`src/rtl/gen_sub_key_if.sv`:
```
// Bus bundle for one AES-128 key-expansion round: round constant, previous
// key and its qualifier in; next key and its strobe out.
interface gen_sub_key_if #(
  parameter int KEY_LEN  = 128,
  parameter int WORD_LEN = 32
);
  logic [WORD_LEN-1:0] Rcon;
  logic [KEY_LEN-1:0]  data_in;
  logic                valid_in;
  logic [KEY_LEN-1:0]  data_out;
  logic                valid_out;

  modport master (
    output Rcon, data_in, valid_in,
    input  data_out, valid_out
  );

  modport slave (
    input  Rcon, data_in, valid_in,
    output data_out, valid_out
  );
endinterface

```
`src/rtl/gen_sub_key.sv`:
```
// One AES-128 key-schedule round:
//   next = {n0..n3}, with temp = SubWord(RotWord(w3)) ^ Rcon.
// The result is registered, so latency is one clock and a new key can be
// accepted every cycle. There is no state other than the output register.

// Forward AES S-box for a single byte lane.
module gen_sub_key_sbox (
  input  logic [7:0] i_byte,
  output logic [7:0] o_byte
);
  localparam logic [0:255][7:0] SBOX = {
    128'h637c777bf26b6fc53001672bfed7ab76,
    128'hca82c97dfa5947f0add4a2af9ca472c0,
    128'hb7fd9326363ff7cc34a5e5f171d83115,
    128'h04c723c31896059a071280e2eb27b275,
    128'h09832c1a1b6e5aa0523bd6b329e32f84,
    128'h53d100ed20fcb15b6acbbe394a4c58cf,
    128'hd0efaafb434d338545f9027f503c9fa8,
    128'h51a3408f929d38f5bcb6da2110fff3d2,
    128'hcd0c13ec5f974417c4a77e3d645d1973,
    128'h60814fdc222a908846eeb814de5e0bdb,
    128'he0323a0a4906245cc2d3ac629195e479,
    128'he7c8376d8dd54ea96c56f4ea657aae08,
    128'hba78252e1ca6b4c6e8dd741f4bbd8b8a,
    128'h703eb5664803f60e613557b986c11d9e,
    128'he1f8981169d98e949b1e87e9ce5528df,
    128'h8ca1890dbfe6426841992d0fb054bb16
  };

  assign o_byte = SBOX[i_byte];
endmodule

module gen_sub_key #(
  parameter int KEY_LEN  = 128,
  parameter int WORD_LEN = 32
) (
  input  logic          clk,
  input  logic          reset,
  gen_sub_key_if.slave  bus
);
  localparam int NUM_LANES = WORD_LEN / 8;
  localparam int STAGES    = 1;

  logic [WORD_LEN-1:0]            w_w0, w_w1, w_w2, w_w3;
  logic [NUM_LANES-1:0][7:0]      w_rot;
  logic [NUM_LANES-1:0][7:0]      w_sub;
  logic [WORD_LEN-1:0]            w_temp;
  logic [WORD_LEN-1:0]            w_n0, w_n1, w_n2, w_n3;
  logic [KEY_LEN-1:0]             w_next;
  logic [KEY_LEN-1:0]             r_data;
  logic [STAGES:1]                r_vld;
  logic [STAGES:0]                w_vld_pipe;

  // w0 is the most significant word of the key
  assign {w_w0, w_w1, w_w2, w_w3} = bus.data_in;

  // RotWord: left rotate w3 by one byte
  assign w_rot = {w_w3[WORD_LEN-9:0], w_w3[WORD_LEN-1:WORD_LEN-8]};

  // SubWord: one S-box per byte lane
  for (genvar g = 0; g < NUM_LANES; g++) begin : g_lane
    gen_sub_key_sbox u_sbox (
      .i_byte (w_rot[g]),
      .o_byte (w_sub[g])
    );
  end

  // Rcon is applied as supplied, no range check
  assign w_temp = w_sub ^ bus.Rcon;
  assign w_n0   = w_w0 ^ w_temp;
  assign w_n1   = w_w1 ^ w_n0;
  assign w_n2   = w_w2 ^ w_n1;
  assign w_n3   = w_w3 ^ w_n2;
  assign w_next = {w_n0, w_n1, w_n2, w_n3};

  // valid travels alongside the data as a shift register
  assign w_vld_pipe = {r_vld, bus.valid_in};

  // Capture the next key on valid input; otherwise hold the last key
  always_ff @(posedge clk or negedge reset) begin
    if (!reset) begin
      r_data <= '0;
      r_vld  <= '0;
    end else begin
      r_vld <= w_vld_pipe[STAGES-1:0];
      if (bus.valid_in) r_data <= w_next;
    end
  end

  assign bus.data_out  = r_data;
  assign bus.valid_out = w_vld_pipe[STAGES];
endmodule

```
`src/flat_wrapper.sv`:
```
// flat-port wrapper written by rule: the top's interface ports become plain ports
module gen_sub_key_flat 
#(
  parameter int KEY_LEN  = 128,
  parameter int WORD_LEN = 32
)
  (clk, reset, bus_Rcon, bus_data_in, bus_valid_in, bus_data_out, bus_valid_out);
  gen_sub_key_if #(.KEY_LEN(KEY_LEN), .WORD_LEN(WORD_LEN)) bus_i ();
  input  logic clk;
  input  logic reset;
  input wire logic [$bits(bus_i.Rcon)-1:0] bus_Rcon;
  input wire logic [$bits(bus_i.data_in)-1:0] bus_data_in;
  input wire logic [$bits(bus_i.valid_in)-1:0] bus_valid_in;
  output wire logic [$bits(bus_i.data_out)-1:0] bus_data_out;
  output wire logic [$bits(bus_i.valid_out)-1:0] bus_valid_out;
  assign bus_i.Rcon = bus_Rcon;
  assign bus_i.data_in = bus_data_in;
  assign bus_i.valid_in = bus_valid_in;
  assign bus_data_out = bus_i.data_out;
  assign bus_valid_out = bus_i.valid_out;
  gen_sub_key #(.KEY_LEN(KEY_LEN), .WORD_LEN(WORD_LEN)) u_core (.clk(clk), .reset(reset), .bus(bus_i));
endmodule
```
`config.mk`:
```
export PLATFORM = asap7
export DESIGN_NAME = gen_sub_key_flat
export DESIGN_NICKNAME = d
export VERILOG_FILES = /design/src/rtl/gen_sub_key_if.sv /design/src/rtl/gen_sub_key.sv /design/src/flat_wrapper.sv
export SDC_FILE = /design/constraint.sdc
export NUM_CORES = 1
export LEC_CHECK = 0
export BUFFER_PORTS_ARGS = -buffer_cell BUFx4_ASAP7_75t_R
export CORE_MARGIN = 1
export CORE_UTILIZATION = 60
export CORNER = BC
export DETAILED_ROUTE_END_ITERATION = 8
export GPL_TIMING_DRIVEN = 0
export PLACE_DENSITY = 0.91
export SETUP_SLACK_MARGIN = 5.0
export SYNTH_ARGS = -nofsm -noshare
export SYNTH_HDL_FRONTEND = slang
export SYNTH_HIERARCHICAL = 1
export SYNTH_MINIMUM_KEEP_SIZE = 0
export SYNTH_SLANG_ARGS = --single-unit
```
`constraint.sdc`:
```
# times in ps, capacitances in fF
create_clock -name clk -period 357 [get_ports clk]
set_input_delay 35.7 -clock clk [delete_from_list [all_inputs] [get_ports clk]]
set_output_delay 35.7 -clock clk [all_outputs]
set_load 10 [all_outputs]
```
`asap7_excerpts/config.mk`:
```
# Some lines of asap7/config.mk
# A value set with ?= is a default, which the design's own settings replace.
export DONT_USE_CELLS          = *x1p*_ASAP7* *xp*_ASAP7*
export DONT_USE_CELLS          += SDF* ICG*
export PLACE_DENSITY ?= 0.60
export MIN_ROUTING_LAYER       ?= M2
export MIN_CLK_ROUTING_LAYER   ?= M4
export MAX_ROUTING_LAYER       ?= M7
```
`asap7_excerpts/tech.lef`:
```
# Some lines of asap7/lef/asap7_tech_1x_201209.lef
LAYER M2
  TYPE ROUTING ;
  DIRECTION HORIZONTAL ;
  WIDTH 0.018 ;
  PITCH 0.045 0.036 ;
END M2
LAYER M3
  TYPE ROUTING ;
  DIRECTION VERTICAL ;
  PITCH 0.036 ;
  WIDTH 0.018 ;
END M3
LAYER M4
  TYPE ROUTING ;
  DIRECTION HORIZONTAL ;
  PITCH 0.048 ;
  WIDTH 0.024 ;
END M4
LAYER M5
  TYPE ROUTING ;
  DIRECTION VERTICAL ;
  PITCH 0.048 ;
  WIDTH 0.024 ;
END M5
LAYER M6
  TYPE ROUTING ;
  DIRECTION HORIZONTAL ;
  PITCH 0.064 ;
  WIDTH 0.032 ;
END M6
LAYER M7
  TYPE ROUTING ;
  DIRECTION VERTICAL ;
  PITCH 0.064 ;
  WIDTH 0.032 ;
  TYPE ROUTING ;
  DIRECTION VERTICAL ;
END M7
# Some lines of asap7/lef/asap7sc7p5t_28_R_1x_220121a.lef
SITE asap7sc7p5t
  CLASS CORE ;
  SIZE 0.054 BY 0.270 ;
END asap7sc7p5t
```
`asap7_excerpts/setRC.tcl`:
```
# Some lines of asap7/setRC.tcl
# Resistance in kohm and capacitance in fF, per um of wire. Final timing uses extracted values instead.
set_layer_rc -layer M2 -resistance 4.62311E-02 -capacitance 1.84542E-01
set_layer_rc -layer M3 -resistance 3.63251E-02 -capacitance 1.53955E-01
set_layer_rc -layer M4 -resistance 2.03083E-02 -capacitance 1.89434E-01
set_layer_rc -layer M5 -resistance 1.93005E-02 -capacitance 1.71593E-01
set_layer_rc -layer M6 -resistance 1.18619E-02 -capacitance 1.76146E-01
set_layer_rc -layer M7 -resistance 1.25311E-02 -capacitance 1.47030E-01
set_wire_rc -signal -resistance 3.23151E-02 -capacitance 1.73323E-01
set_wire_rc -clock -resistance 5.13971E-02 -capacitance 1.44549E-01
```
`asap7_excerpts/cells.lib`:
```
/* Excerpt of the cell library that the flow read, with its values unchanged. Cells: for some kinds
   of gate, the type with the most instances after synthesis of run 1. It also covers part of the
   worst setup path after synthesis of run 1. Some of that path's arcs have their delay table, with
   only the index points near the path's slews and loads. Of an arc's conditions, only those that
   set its delay on the path are kept. Units and nominal conditions, the same in each file, are
   given once. Other cells, attributes and tables are omitted. */
/* asap7/lib/NLDM/asap7sc7p5t_AO_RVT_FF_nldm_211120.lib.gz */
library (asap7sc7p5t_AO_RVT_FF_nldm_211120) {
  delay_model : table_lookup;
  capacitive_load_unit (1,ff);
  leakage_power_unit : "1pW";
  time_unit : "1ps";
  voltage_unit : "1V";
  nom_temperature : 0;
  nom_voltage : 0.77;
  operating_conditions (PVT_0P77V_0C) {
    process : 1;
    temperature : 0;
    voltage : 0.77;
  }
  lu_table_template (delay_template_7x7_x1) {
    variable_1 : input_net_transition;
    variable_2 : total_output_net_capacitance;
  }
  cell (AO21x1_ASAP7_75t_R) {
    area : 0.08748;
    leakage_power () {
      value : 82.0151;
    }
    pin (Y) {
      direction : output;
      function : "(A1 * A2) + (B)";
    }
    pin (A1) {
      direction : input;
      capacitance : 0.620008;
    }
    pin (A2) {
      direction : input;
      capacitance : 0.634173;
    }
    pin (B) {
      direction : input;
      capacitance : 0.634463;
    }
  }
  cell (AO221x1_ASAP7_75t_R) {
    area : 0.1458;
    pin (Y) {
      direction : output;
      function : "(A1 * A2) + (B1 * B2) + (C)";
      timing () {
        related_pin : "C";
        timing_sense : positive_unate;
        timing_type : combinational;
        when : "(A1 * !A2 * B1 * !B2)";
        cell_fall (delay_template_7x7_x1) {
          index_1 ("5, 10, 20");
          index_2 ("0.72, 1.44, 2.88");
          values ( \
            "20.9785, 23.5442, 27.8095", \
            "22.1031, 24.6781, 28.9409", \
            "24.3661, 26.9338, 31.2034" \
          );
        }
      }
    }
    pin (A1) {
      direction : input;
      capacitance : 0.524398;
    }
    pin (A2) {
      direction : input;
      capacitance : 0.490212;
    }
    pin (B1) {
      direction : input;
      capacitance : 0.570435;
    }
    pin (B2) {
      direction : input;
      capacitance : 0.537586;
    }
    pin (C) {
      direction : input;
      capacitance : 0.534412;
    }
  }
}
/* asap7/lib/NLDM/asap7sc7p5t_INVBUF_RVT_FF_nldm_220122.lib.gz */
library (asap7sc7p5t_INVBUF_RVT_FF_nldm_211120) {
  lu_table_template (delay_template_7x7_x1) {
    variable_1 : input_net_transition;
    variable_2 : total_output_net_capacitance;
  }
  cell (BUFx2_ASAP7_75t_R) {
    area : 0.0729;
    leakage_power () {
      value : 86.9786;
    }
    pin (Y) {
      direction : output;
      function : "A";
      timing () {
        related_pin : "A";
        timing_sense : positive_unate;
        timing_type : combinational;
        cell_fall (delay_template_7x7_x1) {
          index_1 ("10, 20");
          index_2 ("2.88, 5.76, 11.52");
          values ( \
            "17.2451, 21.0313, 27.9712", \
            "20.3794, 24.1683, 31.066" \
          );
        }
      }
    }
    pin (A) {
      direction : input;
      capacitance : 0.577042;
    }
  }
  cell (INVx2_ASAP7_75t_R) {
    area : 0.05832;
    pin (Y) {
      direction : output;
      function : "!A";
      timing () {
        related_pin : "A";
        timing_sense : negative_unate;
        timing_type : combinational;
        cell_fall (delay_template_7x7_x1) {
          index_1 ("5, 10, 20, 40");
          index_2 ("2.88, 5.76");
          values ( \
            "6.20442, 9.5891", \
            "7.70026, 11.1566", \
            "9.84565, 14.151", \
            "12.6278, 18.3764" \
          );
        }
      }
    }
    pin (A) {
      direction : input;
      capacitance : 1.32045;
    }
  }
}
/* asap7/lib/NLDM/asap7sc7p5t_OA_RVT_FF_nldm_211120.lib.gz */
library (asap7sc7p5t_OA_RVT_FF_nldm_211120) {
  lu_table_template (delay_template_7x7_x1) {
    variable_1 : input_net_transition;
    variable_2 : total_output_net_capacitance;
  }
  cell (OA211x2_ASAP7_75t_R) {
    area : 0.11664;
    pin (Y) {
      direction : output;
      function : "(A1 * B * C) + (A2 * B * C)";
      timing () {
        related_pin : "C";
        timing_sense : positive_unate;
        timing_type : combinational;
        when : "(A1 * A2 * B)";
        cell_fall (delay_template_7x7_x1) {
          index_1 ("5, 10");
          index_2 ("1.44, 2.88");
          values ( \
            "27.1437, 30.0481", \
            "28.6706, 31.5883" \
          );
        }
      }
    }
    pin (A1) {
      direction : input;
      capacitance : 0.541166;
    }
    pin (A2) {
      direction : input;
      capacitance : 0.570419;
    }
    pin (B) {
      direction : input;
      capacitance : 0.437017;
    }
    pin (C) {
      direction : input;
      capacitance : 0.447261;
    }
  }
  cell (OA21x2_ASAP7_75t_R) {
    area : 0.10206;
    leakage_power () {
      value : 118.393;
    }
    pin (Y) {
      direction : output;
      function : "(A1 * B) + (A2 * B)";
    }
    pin (A1) {
      direction : input;
      capacitance : 0.618357;
    }
    pin (A2) {
      direction : input;
      capacitance : 0.64849;
    }
    pin (B) {
      direction : input;
      capacitance : 0.636321;
    }
  }
}
/* asap7/lib/NLDM/asap7sc7p5t_SIMPLE_RVT_FF_nldm_211120.lib.gz */
library (asap7sc7p5t_SIMPLE_RVT_FF_nldm_250407) {
  lu_table_template (delay_template_7x7) {
    variable_1 : input_net_transition;
    variable_2 : total_output_net_capacitance;
  }
  cell (NAND2x1_ASAP7_75t_R) {
    area : 0.08748;
    cell_leakage_power : 73.0228;
    leakage_power () {
      value : 73.0228;
    }
    pin (Y) {
      direction : output;
      function : "(!A) + (!B)";
    }
    pin (A) {
      direction : input;
      capacitance : 1.07898;
    }
    pin (B) {
      direction : input;
      capacitance : 1.08055;
    }
  }
  cell (OR4x1_ASAP7_75t_R) {
    area : 0.10206;
    pin (Y) {
      direction : output;
      function : "(A) + (B) + (C) + (D)";
      timing () {
        related_pin : "C";
        timing_sense : positive_unate;
        timing_type : combinational;
        cell_fall (delay_template_7x7) {
          index_1 ("5, 10");
          index_2 ("1.44, 2.88");
          values ( \
            "27.8934, 32.5978", \
            "28.7735, 33.4832" \
          );
        }
      }
    }
    pin (A) {
      direction : input;
      capacitance : 0.65693;
    }
    pin (B) {
      direction : input;
      capacitance : 0.613645;
    }
    pin (C) {
      direction : input;
      capacitance : 0.612334;
    }
    pin (D) {
      direction : input;
      capacitance : 0.630443;
    }
  }
  cell (XNOR2x1_ASAP7_75t_R) {
    area : 0.17496;
    pin (Y) {
      direction : output;
      function : "(A * B) + (!A * !B)";
      timing () {
        related_pin : "A";
        timing_sense : positive_unate;
        timing_type : combinational;
        when : "B";
        cell_rise (delay_template_7x7) {
          index_1 ("5, 10, 20, 40, 80");
          index_2 ("0.72, 1.44, 2.88, 5.76");
          values ( \
            "14.2597, 15.7029, 18.1347, 22.3481", \
            "15.6553, 17.0891, 19.5272, 23.7605", \
            "18.3108, 19.7479, 22.2074, 26.4776", \
            "22.0157, 23.4673, 25.9802, 30.3167", \
            "27.0161, 28.5435, 31.0956, 35.4713" \
          );
        }
      }
      timing () {
        related_pin : "A";
        timing_sense : non_unate;
        timing_type : combinational;
        cell_rise (delay_template_7x7) {
          index_1 ("10, 20, 40");
          index_2 ("0.72, 1.44, 2.88, 5.76");
          values ( \
            "8.98155, 10.9251, 14.7285, 22.164", \
            "11.4576, 13.867, 17.9311, 25.3435", \
            "14.8794, 17.9866, 23.2001, 31.7928" \
          );
        }
      }
    }
    pin (A) {
      direction : input;
      capacitance : 1.68122;
    }
    pin (B) {
      direction : input;
      capacitance : 1.69924;
    }
  }
}
```
After elaboration in Yosys (flattened, before gate mapping)
Memories as Yosys holds them, arrays and structs flattened.
Index checks and enable logic that the tools add are counted.
- magnitude comparators: 4
- bitwise gates (word level): 9
- muxes and demuxes: 8
- operators with widths (kind ; count):
    $xor 32x32->32 ; 5
    $mux 8 ; 8
    $ge 9x9->1 const B ; 4
    $not 8->9 ; 4
- bits in read-only memories: 8192
- memories kept: 4
- input port bits: 163
- register bits after elaboration: 129
- output and inout port bits: 129
- logic and storage cells: 27
- memory list (name ; words ; width ; rd ports ; clocked after Yosys merged registers in ; write ports ; RTL line ; source):
    (name not given) ; 256 ; 8 ; 1 ; 0 ; 0 ; gen_sub_key.sv:30 ; assign o_byte = SBOX[i_byte];
    (name not given) ; 256 ; 8 ; 1 ; 0 ; 0 ; gen_sub_key.sv:30 ;
    (name not given) ; 256 ; 8 ; 1 ; 0 ; 0 ; gen_sub_key.sv:30 ;
    (name not given) ; 256 ; 8 ; 1 ; 0 ; 0 ; gen_sub_key.sv:30 ;

Depth between registers and ports, before layout
Gate-level depths: netlist of run 1.
- word-level depth: 9
- gate-level depth with buffers: 13
- depth with buffers taken out: 10

By module
The synthesis of run 1 kept the hierarchy.
- modules (own cells, without submodules) (module ; instances ; cells an instance ; seq. area each (um^2) ; area each (um^2)):
    gen_sub_key_sbox ; 4 ; 546 ; 0.000 ; 55.171
    gen_sub_key ; 1 ; 768 ; 48.901 ; 119.454

Worst setup path after synthesis of run 1
Ideal clock, no wire load.
- path type: input to register
- start point: in bus_data_in[26]
- end point: reg u_core.r_data[0], in the netlist u_core/bus.data_out[0]
- stages: 12
- arrival: 270.6 ps
- data required time: 342.3 ps
- path slack: 71.7 ps
- library setup time: 14.7 ps
- buffers on the path: 2
- cells stage by stage: BUFx2 INVx2 BUFx2 AO21x1 AO21x1 AO221x1 OA211x2 OR4x1 XNOR2x1 XNOR2x1 XNOR2x1 OA21x2
- RTL lines (item ; RTL line ; source):
    from (decl) ; flat_wrapper.sv:12 ; input wire logic [$bits(bus_i.data_in)-1:0] bus_data_in;
    to (signal assigned) ; gen_sub_key.sv:86 ; if (bus.valid_in) r_data <= w_next;
    to (decl) ; gen_sub_key.sv:50 ; logic [KEY_LEN-1:0] r_data;

Cells and area after synthesis of run 1, for the excerpt's cell types
- cells by type (library cell ; count ; area (um^2)):
    AO21x1 ; 360 ; 31.493
    OA21x2 ; 276 ; 28.169
    NAND2x1 ; 232 ; 20.295
    BUFx2 ; 215 ; 15.674
    XNOR2x1 ; 160 ; 27.994
    OA211x2 ; 120 ; 13.997
    AO221x1 ; 100 ; 14.580
    OR4x1 ; 68 ; 6.940
    INVx2 ; 13 ; 0.758
    types not in the excerpt (34) ; 1408 ; 180.238
    total ; 2952 ; 340.137

Worst setup path after synthesis of run 1, arc by arc
Ideal clock, no wire load.
- path type: input to register
- arrival at the input port: 35.7 ps
- arc by arc (library cell ; arc ; edges ; input slew (ps) ; fanout ; output load (fF) ; cell delay (ps) ; arrival at the output (ps)):
    BUFx2 ; A to Y ; rise to rise ; 0.0 ; 7 ; 4.98 ; 16.6 ; 52.3
    INVx2 ; A to Y ; rise to fall ; 17.7 ; 6 ; 3.65 ; 10.4 ; 62.7
    BUFx2 ; A to Y ; fall to fall ; 12.9 ; 10 ; 6.14 ; 22.4 ; 85.1
    AO21x1 ; A1 to Y ; fall to fall ; 18.2 ; 1 ; 0.63 ; 17.9 ; 103.0
    AO21x1 ; A2 to Y ; fall to fall ; 7.0 ; 1 ; 0.53 ; 13.5 ; 116.5
    AO221x1 ; C to Y ; fall to fall ; 6.5 ; 1 ; 0.44 ; 20.3 ; 136.8
    OA211x2 ; C to Y ; fall to fall ; 7.5 ; 1 ; 0.61 ; 26.2 ; 163.1
    OR4x1 ; C to Y ; fall to fall ; 9.2 ; 1 ; 1.68 ; 29.4 ; 192.5
    XNOR2x1 ; A to Y ; fall to fall ; 14.9 ; 2 ; 2.60 ; 19.9 ; 212.4
    XNOR2x1 ; A to Y ; fall to rise ; 17.0 ; 3 ; 4.40 ; 20.9 ; 233.3
    XNOR2x1 ; A to Y ; rise to rise ; 32.8 ; 1 ; 0.65 ; 20.5 ; 253.9
    OA21x2 ; A2 to Y ; rise to rise ; 15.8 ; 1 ; 0.62 ; 16.7 ; 270.6
- arrival: 270.6 ps
- data required time: 342.3 ps
- path slack: 71.7 ps

==> results.cfg, run 1 <==
[floorplan]
placeableCoreArea_um2 = 558
die_area_um2 = 666
num_io_pins = 292
initial_core_util_pct = 60.9
floorplan.rows = 87
dieHeight_um = 25.8
die_width_um = 25.8

[min_path]
path_class_of_the_lowest_slack_min_delay_path = primary input to flip-flop

[status]
outcome = complete, no violations

[logic_synthesis]
syn_avg_cell_area_um2 = 0.115
synth_seq_cells = 129
synthFlopType = DFFASRHQNx1
syn-cell-area_um2 = 340
ys_async_rst_share_pct = 100
proportion_of_synthesized_chip_area_in_sequential_cells_pct = 14.4
synthesis.instances = 2952
synth-warning-count = 37
synth.lib_cells_used.distinct = 43

[cells_and_area]
n_fill_cell = 2675
layout_commonest_cell = AO21x1
layout-area-overhead-vs-synth_pct = 14.8
num-nets-final = 3588
antenna-diode-count = 0
layout_common_cells = AO21x1, BUFx4, OA21x2
share_of_cells_above_drive_strength_1_pct = 42.6
utilization_after_layout_pct = 70.0

[worst_setup_path]
cpPeakStageDelay_ps = 32
worstSetupStartpoint = bus_data_in[10]
critical-path-top-delay-family = buffers and inverters
critical_path.reg2reg.endpoint = u_core/bus.data_out[28]$_DFFE_PN0P_
cp_max_fo = 10
critPathSlowestCell = BUFx2
critPathLaunchType = primary input
worstPathRequired_ps = 398
r2r-start = u_core/bus.data_out[28]$_DFFE_PN0P_
reg2regPathDepth = 2
setup_crit_end = u_core/bus.data_out[16]$_DFFE_PN0P_
setup.worst_path.end_class = flip-flop
worst_ep_arrival_time_ps = 340
r2r_slack_ps = 266
timing.critical_path.buf_inv = 5
worst-setup-path-type = primary input to flip-flop
critical_path_depth = 13
cp_cell_sequence = BUFx4, BUFx2, INVx2, BUFx2, BUFx2, AO21x1, AND4x1, AOI211x1, OR4x1, XNOR2x1, XNOR2x1, XNOR2x1, OA21x2

[clocking]
clock_latency_ps = 60
clk_root_buffer_cell = BUFx8
tritoncts = built
htree_levels = 4
cts_num_sinks = 129
worst_setup_hold_path_clk_slew_ps = 10
max-clock-path-buffers = 2
cts-buffers-inserted = 17

[sta]
fmaxAchievable_ghz = 3.34
slew_headroom_pct = 58.5
layout_min_cycle_time_ps = 299
drv_slew = 0
post-route-period-util_pct = 83.8
timing.final.hold_violations = 0
setup_violations = 0
final.setup_skew_ps = 0
totalNegativeSetupSlack_ps = 0
grt_setup_unrepaired = false
worstMarginPinSlew_ps = 133

[grt]
grt_overflow = 0
grt.total_usage_pct = 23.0
grt_pass1_wl_um = 18900
first_global_vias = 32000
grt_max_degree = 130

[routing]
detailroute.via_count = 36800
drt_iter0_drc = 1716
firstDrtPassIters = 8
drt-vias-per-instance = 10.2
drc = 0
antenna_left = 0
drt_wl_total_um = 13500
drt-wirelength-per-cell_um = 3.73

[job]
drv.max_cap_violation_count = 0

[power]
pwr_density_cell_mw_per_mm2 = 11100
max-vdd-ir-drop_mv = 4.07
leakagePower_nw = 244

[placed_design]
placement.io_buffers = 291
detailed_place_hpwl_um = 9730
gp_congestion = 0.833
## worst min path at each step
stage | start | end | slack, ps | depth (start not counted)
4_1_cts | bus_data_in[55] | u_core/bus.data_out[55]$_DFFE_PN0P_ | 0.01 | 3
6_report | bus_data_in[44] | u_core/bus.data_out[44]$_DFFE_PN0P_ | 2 | 3
2_1_floorplan | reset | u_core/bus.data_out[0]$_DFFE_PN0P_ | 19 | 0
3_3_place_gp | bus_valid_in | u_core/bus.valid_out$_DFF_PN0_ | 43 | 1
5_1_grt | bus_data_in[40] | u_core/bus.data_out[40]$_DFFE_PN0P_ | 0.5 | 3
3_5_place_dp | bus_valid_in | u_core/bus.valid_out$_DFF_PN0_ | 43 | 1
## report_power, final
part	internal, W	leakage (nW)	switching (W)
Sequential	0.000698	15.4	0.000102
Clock	0.000526	6.82	0.000287
Combinational	0.00115	222	0.00157
Total	0.00238	244	0.00196
## tightest hold or removal path: cells and delay by family
family	cells	cell delay, ps
buffers and inverters	1	16
XOR/XNOR	1	6
AO/OA/AOI/OAI	1	16
## kinds of logic after synthesis
| family | count (synthesis) | share of synthesized area [%] |
|---|---|---|
| buffers and inverters | 486 | 9.94 |
| AND/OR/NAND/NOR | 920 | 24.8 |
| flip-flops | 129 | 14.4 |
| XOR/XNOR | 232 | 11.6 |
| other | 1 | 0.0129 |
| AO/OA/AOI/OAI | 1184 | 39.3 |
## stage by stage
stage	instance area, µm²	total power, W	worst slack, ps	std cells	hold WS [ps]
6_report	391	0.00433	57.9	3612	2.30
5_1_grt	391	0.00439	63.3	3612	0.452
4_1_cts	390	0.00428	74.2	3605	0.0107
3_5_place_dp	381	0.00346	14.3	3545	42.8
3_3_place_gp	381	0.00343	14.7	3545	42.6
2_1_floorplan	346	0.00284	71.7	3080	18.8
## sequential cells by signal, summed over array words and instances, names as in the netlist
signal,flops
u_core/bus.data_out,128
u_core/bus.valid_out,1
## area by class of cell
| class | instances | area [µm²] | share of cell area [%] |
|---|---|---|---|
| buffer | 320 | 26.4 | 6.75 |
| clock buffer | 25 | 6.52 | 1.67 |
| clock inverter | 7 | 0.569 | 0.146 |
| inverter | 166 | 7.45 | 1.91 |
| multi-input combinational | 2336 | 257 | 65.9 |
| sequential | 129 | 48.9 | 12.5 |
| tap | 174 | 5.07 | 1.30 |
| tie | 129 | 5.64 | 1.44 |
| timing repair buffer | 326 | 32.7 | 8.38 |
## synthesized netlist by cell type (all sizes together) (8+ instances only)
library cell	instances	area (µm²)
AOI21	32	3.73
OA33	12	1.75
AOI211	16	2.80
DFFASRHQN	129	48.9
BUF	320	26.4
OAI21	72	8.40
XOR2	36	5.77
AO32	64	7.46
OR4	68	6.94
NOR3	8	1.28
AO31	8	1.87
OR2	40	3.85
AOI221	20	4.08
AO211	12	2.80
AO22	8	1.05
OR3	100	8.75
OA22	12	1.75
OA222	8	1.40
AO221	100	14.6
AND4	56	5.72
XNOR2	196	33.8
OA211	120	14.0
NAND2	232	20.3
AND3	96	8.40
OA21	276	28.2
AOI22	12	1.75
OAI22	16	2.33
AO21	392	34.8
INV	166	7.45
AND2	168	15.2
NOR2	148	13.4
## metal layers
layer | wire [µm] | share of wire (%) | global-route usage (%)
M2 | 2960 | 22 | 43.8
M3 | 5570 | 41 | 42.3
M4 | 3200 | 24 | 16.1
M5 | 1380 | 10 | 11.3
M6 | 326 | 2.4 | 0.897
M7 | 38 | 0.28 | 0.526
## what timing repair did
item	CTS	global route
endpoints found under the hold margin	27	16
setup buffers	0	0
gates resized for setup	0	0
hold buffers	28	5
No activity file was read; power rests on OpenSTA's default activity.
==> inputs of run 2 (changes only) <==
- clock period: 357 -> 300 ps (I/O delays scaled with it)
==> run 2 against run 1 <==
Compared with the run above: critical path depth unchanged; hold slack got worse by 1.1 ps; sequential cell count unchanged; sequential share of layout area hardly changed; first-iteration DRC count barely moved; critical path type unchanged; via count fell by 0.22%; non-clock buffer count is 12 higher; clock power increased by 19%.
==> results.cfg, run 2 (synthesis gave the netlist of run 1 again) <==
[status]
outcome = complete, no violations

[routing]
m4_wirelength_um = 3200
drt-wirelength-per-cell_um = 3.73
drc = 0
firstDrtPassIters = 6
drt_iter0_drc = 1717
route.m3.wl_um = 5590
drt_wl_total_um = 13500
detailroute.via_count = 36700
drt-vias-per-instance = 10.1
m2_length_um = 2980
antenna_left = 0

[min_path]
hold-path-endpoint = u_core/bus.data_out[122]$_DFFE_PN0P_
hold-path-cell-count = 3
path_class_of_the_lowest_slack_min_delay_path = primary input to flip-flop
min_from = bus_data_in[122]

[worst_setup_path]
critical_path_depth = 13
cpPeakStageDelay_ps = 33
reg2regPathDepth = 2
critical-path-top-delay-family = buffers and inverters
cp_cell_sequence = BUFx4, BUFx2, INVx2, BUFx2, BUFx2, AO21x1, AND4x1, AOI211x1, OR4x1, XNOR2x1, XNOR2x1, XNOR2x1, OA21x2
critical_path.reg2reg.endpoint = u_core/bus.data_out[30]$_DFFE_PN0P_
setup.worst_path.end_class = flip-flop
worst_ep_arrival_time_ps = 332
timing.critical_path.buf_inv = 5
worst-setup-path-type = primary input to flip-flop
cp_max_fo = 10
r2r_slack_ps = 209
r2r-start = u_core/bus.data_out[30]$_DFFE_PN0P_
worstPathRequired_ps = 341
critPathLaunchType = primary input
critPathSlowestCell = BUFx2

[grt]
grt_max_degree = 130
grt.total_usage_pct = 23.2
grt_overflow = 0
grt_pass1_wl_um = 19100
first_global_vias = 32000

[floorplan]
dieHeight_um = 25.8
floorplan.rows = 87
die_width_um = 25.8
initial_core_util_pct = 60.9
die_area_um2 = 666
placeableCoreArea_um2 = 558
num_io_pins = 292

[sta]
layout_min_cycle_time_ps = 292
final.setup_skew_ps = 0
fmaxAchievable_ghz = 3.43
worstMarginPinSlew_ps = 117
slew_headroom_pct = 63.4
drv_slew = 0
timing.final.hold_violations = 0
totalNegativeSetupSlack_ps = 0
grt_setup_unrepaired = false
finalHoldWorstSlack_ps = 1.19
post-route-period-util_pct = 97.2
setup_violations = 0

[power]
leakagePower_nw = 244
internal_power_summed_over_all_cells_w = 0.00283
netSwitchingFraction_pct = 45.1
power_switching_w = 0.00233
clkPwrFrac_pct = 18.8
max-vdd-ir-drop_mv = 4.80
seq_power_share_pct = 18.5
power_frac_comb_pct = 62.8
pwr_density_cell_mw_per_mm2 = 13200

[cells_and_area]
antenna-diode-count = 0
layout_common_cells = AO21x1, BUFx4, OA21x2
fin_cells = 3624
layout_commonest_cell = AO21x1
layout-area-overhead-vs-synth_pct = 15.1
share_of_cells_above_drive_strength_1_pct = 42.8
largest_reg_flops = 128
n_fill_cell = 2657
seqCellArea_um2 = 48.9
num-nets-final = 3600
multi_input_area_um2 = 257
finish.instance_area_um2 = 392

[clocking]
clock_latency_ps = 61
max-clock-path-buffers = 2
worst_setup_hold_path_clk_slew_ps = 10
cts_num_sinks = 129
cts-buffers-inserted = 17
clk_root_buffer_cell = BUFx8
cts.repair.resized = 0
htree_levels = 4
tritoncts = built

[job]
drv.max_cap_violation_count = 0

[placed_design]
detailed_place_hpwl_um = 9730
instance_area_after_placement_um2 = 381
placement.io_buffers = 291
gp_congestion = 0.833
dp_cells = 3545
==> run 2: power by group through the flow <==
stage | logic, W | clock network, W | registers [W]
6_report | 0.00324 | 0.000968 | 0.000953
5_1_grt | 0.00328 | 0.000996 | 0.000960
4_1_cts | 0.00318 | 0.000967 | 0.000952
3_5_place_dp | 0.00315 | 0 | 0.000959
3_3_place_gp | 0.00313 | 0 | 0.000956
2_1_floorplan | 0.00243 | 0 | 0.000941
==> run 2: tightest hold or removal path, cell delays in order <==
cell and delay (ps):
BUFx4 16, XNOR2x2 18, AO21x1 14
==> run 2: how the worst max path moves through the flow <==
stage / startpoint / end
finish: bus_data_in[10] / u_core/bus.data_out[16]$_DFFE_PN0P_
global route: bus_data_in[10] / u_core/bus.data_out[16]$_DFFE_PN0P_
CTS: bus_data_in[10] / u_core/bus.data_out[16]$_DFFE_PN0P_
detailed placement: bus_data_in[10] / u_core/bus.data_out[16]$_DFFE_PN0P_
global placement: bus_data_in[10] / u_core/bus.data_out[16]$_DFFE_PN0P_
floorplan: bus_data_in[26] / u_core/bus.data_out[0]$_DFFE_PN0P_
==> run 2: layout make-up <==
class | instances | area share, %
clock inverters | 7 | 0.145
flip-flops and latches | 129 | 12.5
inverters | 166 | 1.90
plain buffers | 320 | 6.74
clock buffers | 25 | 1.66
multi-input cells | 2336 | 65.7
tie cells | 129 | 1.44
well taps | 174 | 1.30
repair buffers | 338 | 8.59
==> run 2: through the flow <==
| stage | worst slack (ps) | power [W] | utilization (%) |
|---|---|---|---|
| global placement | -36.6 | 0.00409 | 68.2 |
| floorplan | 20.4 | 0.00337 | - |
| detailed placement | -37.0 | 0.00411 | 68.2 |
| global route | 11.3 | 0.00524 | 70.1 |
| finish | 8.33 | 0.00516 | 70.1 |
| CTS | 22.9 | 0.00510 | 70.0 |
==> run 2: per-layer routing <==
layer,track usage [%],up-vias,part of all wire (%)
M1,-,11200,-
M2,44.2,17000,22
M3,42.7,6092,41
M4,16.0,1945,24
M5,11.2,422,10
M6,0.897,33,2.4
M7,0.526,-,0.30
==> run 2: timing repair <==
item                      CTS  global route
hold endpoints to repair   39            17
hold buffers               41             4
setup buffers               0             0
==> inputs of run 3 (changes only) <==
- PLACE_DENSITY: 0.91 -> unset
- PLACE_DENSITY_LB_ADDON: unset -> 0.3
==> run 3 against run 2 <==
Compared with the run above: sequential share of layout area is essentially flat; clock skew is the same; register-to-register slack is essentially flat; sequential cell count is the same; die area is the same; highest routed layer unchanged; maximum frequency grew 0.26%; routed wire length grew 0.84%; hold slack gained 2.5 ps; cell area is essentially flat; global-route usage grew 0.20 points; non-clock buffer count grew 6; first-iteration DRC count shrank 4.0%.
==> results.cfg, run 3 (synthesis gave the netlist of run 1 again) <==
[placed_design]
pre_cts_ws_ps = -36.6
detailed_place_hpwl_um = 9880
gp_congestion = 0.800
dp_cells = 3545
placement.io_buffers = 291
instance_area_after_placement_um2 = 381

[worst_setup_path]
worst_ep_arrival_time_ps = 331
worstPathRequired_ps = 340
cp_cell_sequence = BUFx4, BUFx2, INVx2, BUFx2, BUFx2, AO21x1, AND4x1, AOI211x1, OR4x1, XNOR2x1, XNOR2x1, XNOR2x1, OA21x2
critPathLaunchType = primary input
cpPeakStageDelay_ps = 33
worst-setup-path-type = primary input to flip-flop
timing.critical_path.buf_inv = 5
critical-path-top-delay-family = buffers and inverters
cp_max_fo = 10
setup.worst_path.end_class = flip-flop
critPathSlowestCell = BUFx2

[cells_and_area]
finish.instance_area_um2 = 392
largest_reg_flops = 128
layout_commonest_cell = AO21x1
antenna-diode-count = 0
layout_common_cells = AO21x1, BUFx4, OA21x2
fin_cells = 3630
layout-area-overhead-vs-synth_pct = 15.2
num-nets-final = 3606
utilization_after_layout_pct = 70.2
share_of_cells_above_drive_strength_1_pct = 42.9

[floorplan]
die_area_um2 = 666
floorplan.rows = 87
die_width_um = 25.8
initial_core_util_pct = 60.9
dieHeight_um = 25.8
placeableCoreArea_um2 = 558
num_io_pins = 292

[clocking]
clock_latency_ps = 60
max-clock-path-buffers = 2
clk_root_buffer_cell = BUFx8
cts_num_sinks = 129
htree_levels = 4
worst_setup_hold_path_clk_slew_ps = 12
cts.repair.resized = 0
cts-buffers-inserted = 17
tritoncts = built

[routing]
drt_iter0_drc = 1649
drt-vias-per-instance = 10.1
drt-wirelength-per-cell_um = 3.76
firstDrtPassIters = 7
antenna_left = 0
detailroute.via_count = 36700
drc = 0
drt_wl_total_um = 13600

[sta]
final.setup_skew_ps = 0
slack_of_the_critical_path_ps = 9.10
worstMarginPinSlew_ps = 95.7
timing.final.hold_violations = 0
setup_violations = 0
fmaxAchievable_ghz = 3.44
finalHoldWorstSlack_ps = 3.69
post-route-period-util_pct = 97.0
slew_headroom_pct = 70.1
layout_min_cycle_time_ps = 291
drv_slew = 0
grt_setup_unrepaired = false

[power]
pwr_density_cell_mw_per_mm2 = 13100
leakagePower_nw = 244
max-vdd-ir-drop_mv = 5.35

[min_path]
path_class_of_the_lowest_slack_min_delay_path = primary input to async pin

[grt]
grt_pass1_wl_um = 19200
grt_max_degree = 130
first_global_vias = 31600
grt.total_usage_pct = 23.4
grt_overflow = 0

[status]
outcome = complete, no violations

[job]
drv.max_cap_violation_count = 0
run 3: changes by cell type in the layout (fill, tap and decap cells not counted), sizes merged:
cell     change
CKINVDC      +1
INV          +5
run 3: path summary, 6_finish.rpt:
check                      slack [ps]                              endpoint  cells past startpoint                                 from
setup reg to reg                  210   u_core/bus.data_out[27]$_DFFE_PN0P_                      2  u_core/bus.data_out[27]$_DFFE_PN0P_
max in group asynchronous         172  u_core/bus.data_out[112]$_DFFE_PN0P_                      6                                reset
hold reg to reg                    49    u_core/bus.data_out[3]$_DFFE_PN0P_                      2   u_core/bus.data_out[3]$_DFFE_PN0P_
min in group clk                    4  u_core/bus.data_out[108]$_DFFE_PN0P_                      3                     bus_data_in[108]
setup / recovery                    9   u_core/bus.data_out[16]$_DFFE_PN0P_                     13                      bus_data_in[10]
hold / removal                      4   u_core/bus.data_out[87]$_DFFE_PN0P_                      4                                reset
run 3: worst register-to-register path, stage by stage (launching register included):
cell and delay (ps):
DFFASRHQNx1 47, NAND2x1 14, OA21x2 17
run 3: metal layers:
| metal | track usage [%] | up-vias | routed length [µm] |
|---|---|---|---|
| M4 | 16.0 | 1754 | 3250 |
| M7 | 0.251 | - | 22 |
| M1 | - | 11300 | - |
| M6 | 1.57 | 22 | 308 |
| M5 | 10.6 | 340 | 1280 |
| M3 | 42.7 | 6075 | 5670 |
| M2 | 45.5 | 17200 | 3110 |
run 3: metrics by stage:
step                      total power, W  TNS [ps]
after floorplan                  0.00337         0
after global placement           0.00410     -2135
after detailed placement         0.00412     -2347
after CTS                        0.00507         0
after global routing             0.00520         0
final                            0.00513         0
run 3: power by group:
group	internal, W	leakage (nW)	switching, W	total [W]
Combinational	0.00138	223	0.00187	0.00325
Clock	0.000559	6.52	0.000371	0.000930
Sequential	0.000830	15.4	0.000118	0.000948
run 3: cell type report:
class	count	area (µm²)
Fill cell	2852	166
Inverter	166	7.45
Sequential cell	129	48.9
Multi-Input combinational cell	2336	257
Buffer	320	26.4
Timing Repair Buffer	344	34.1
Tie cell	129	5.64
Clock inverter	13	1.44
Tap cell	174	5.07
Clock buffer	19	5.55
run 3: repair_timing:
action | CTS | global route
endpoints found under the hold margin | 43 | 16
hold buffers | 49 | 2
setup buffers | 0 | 0
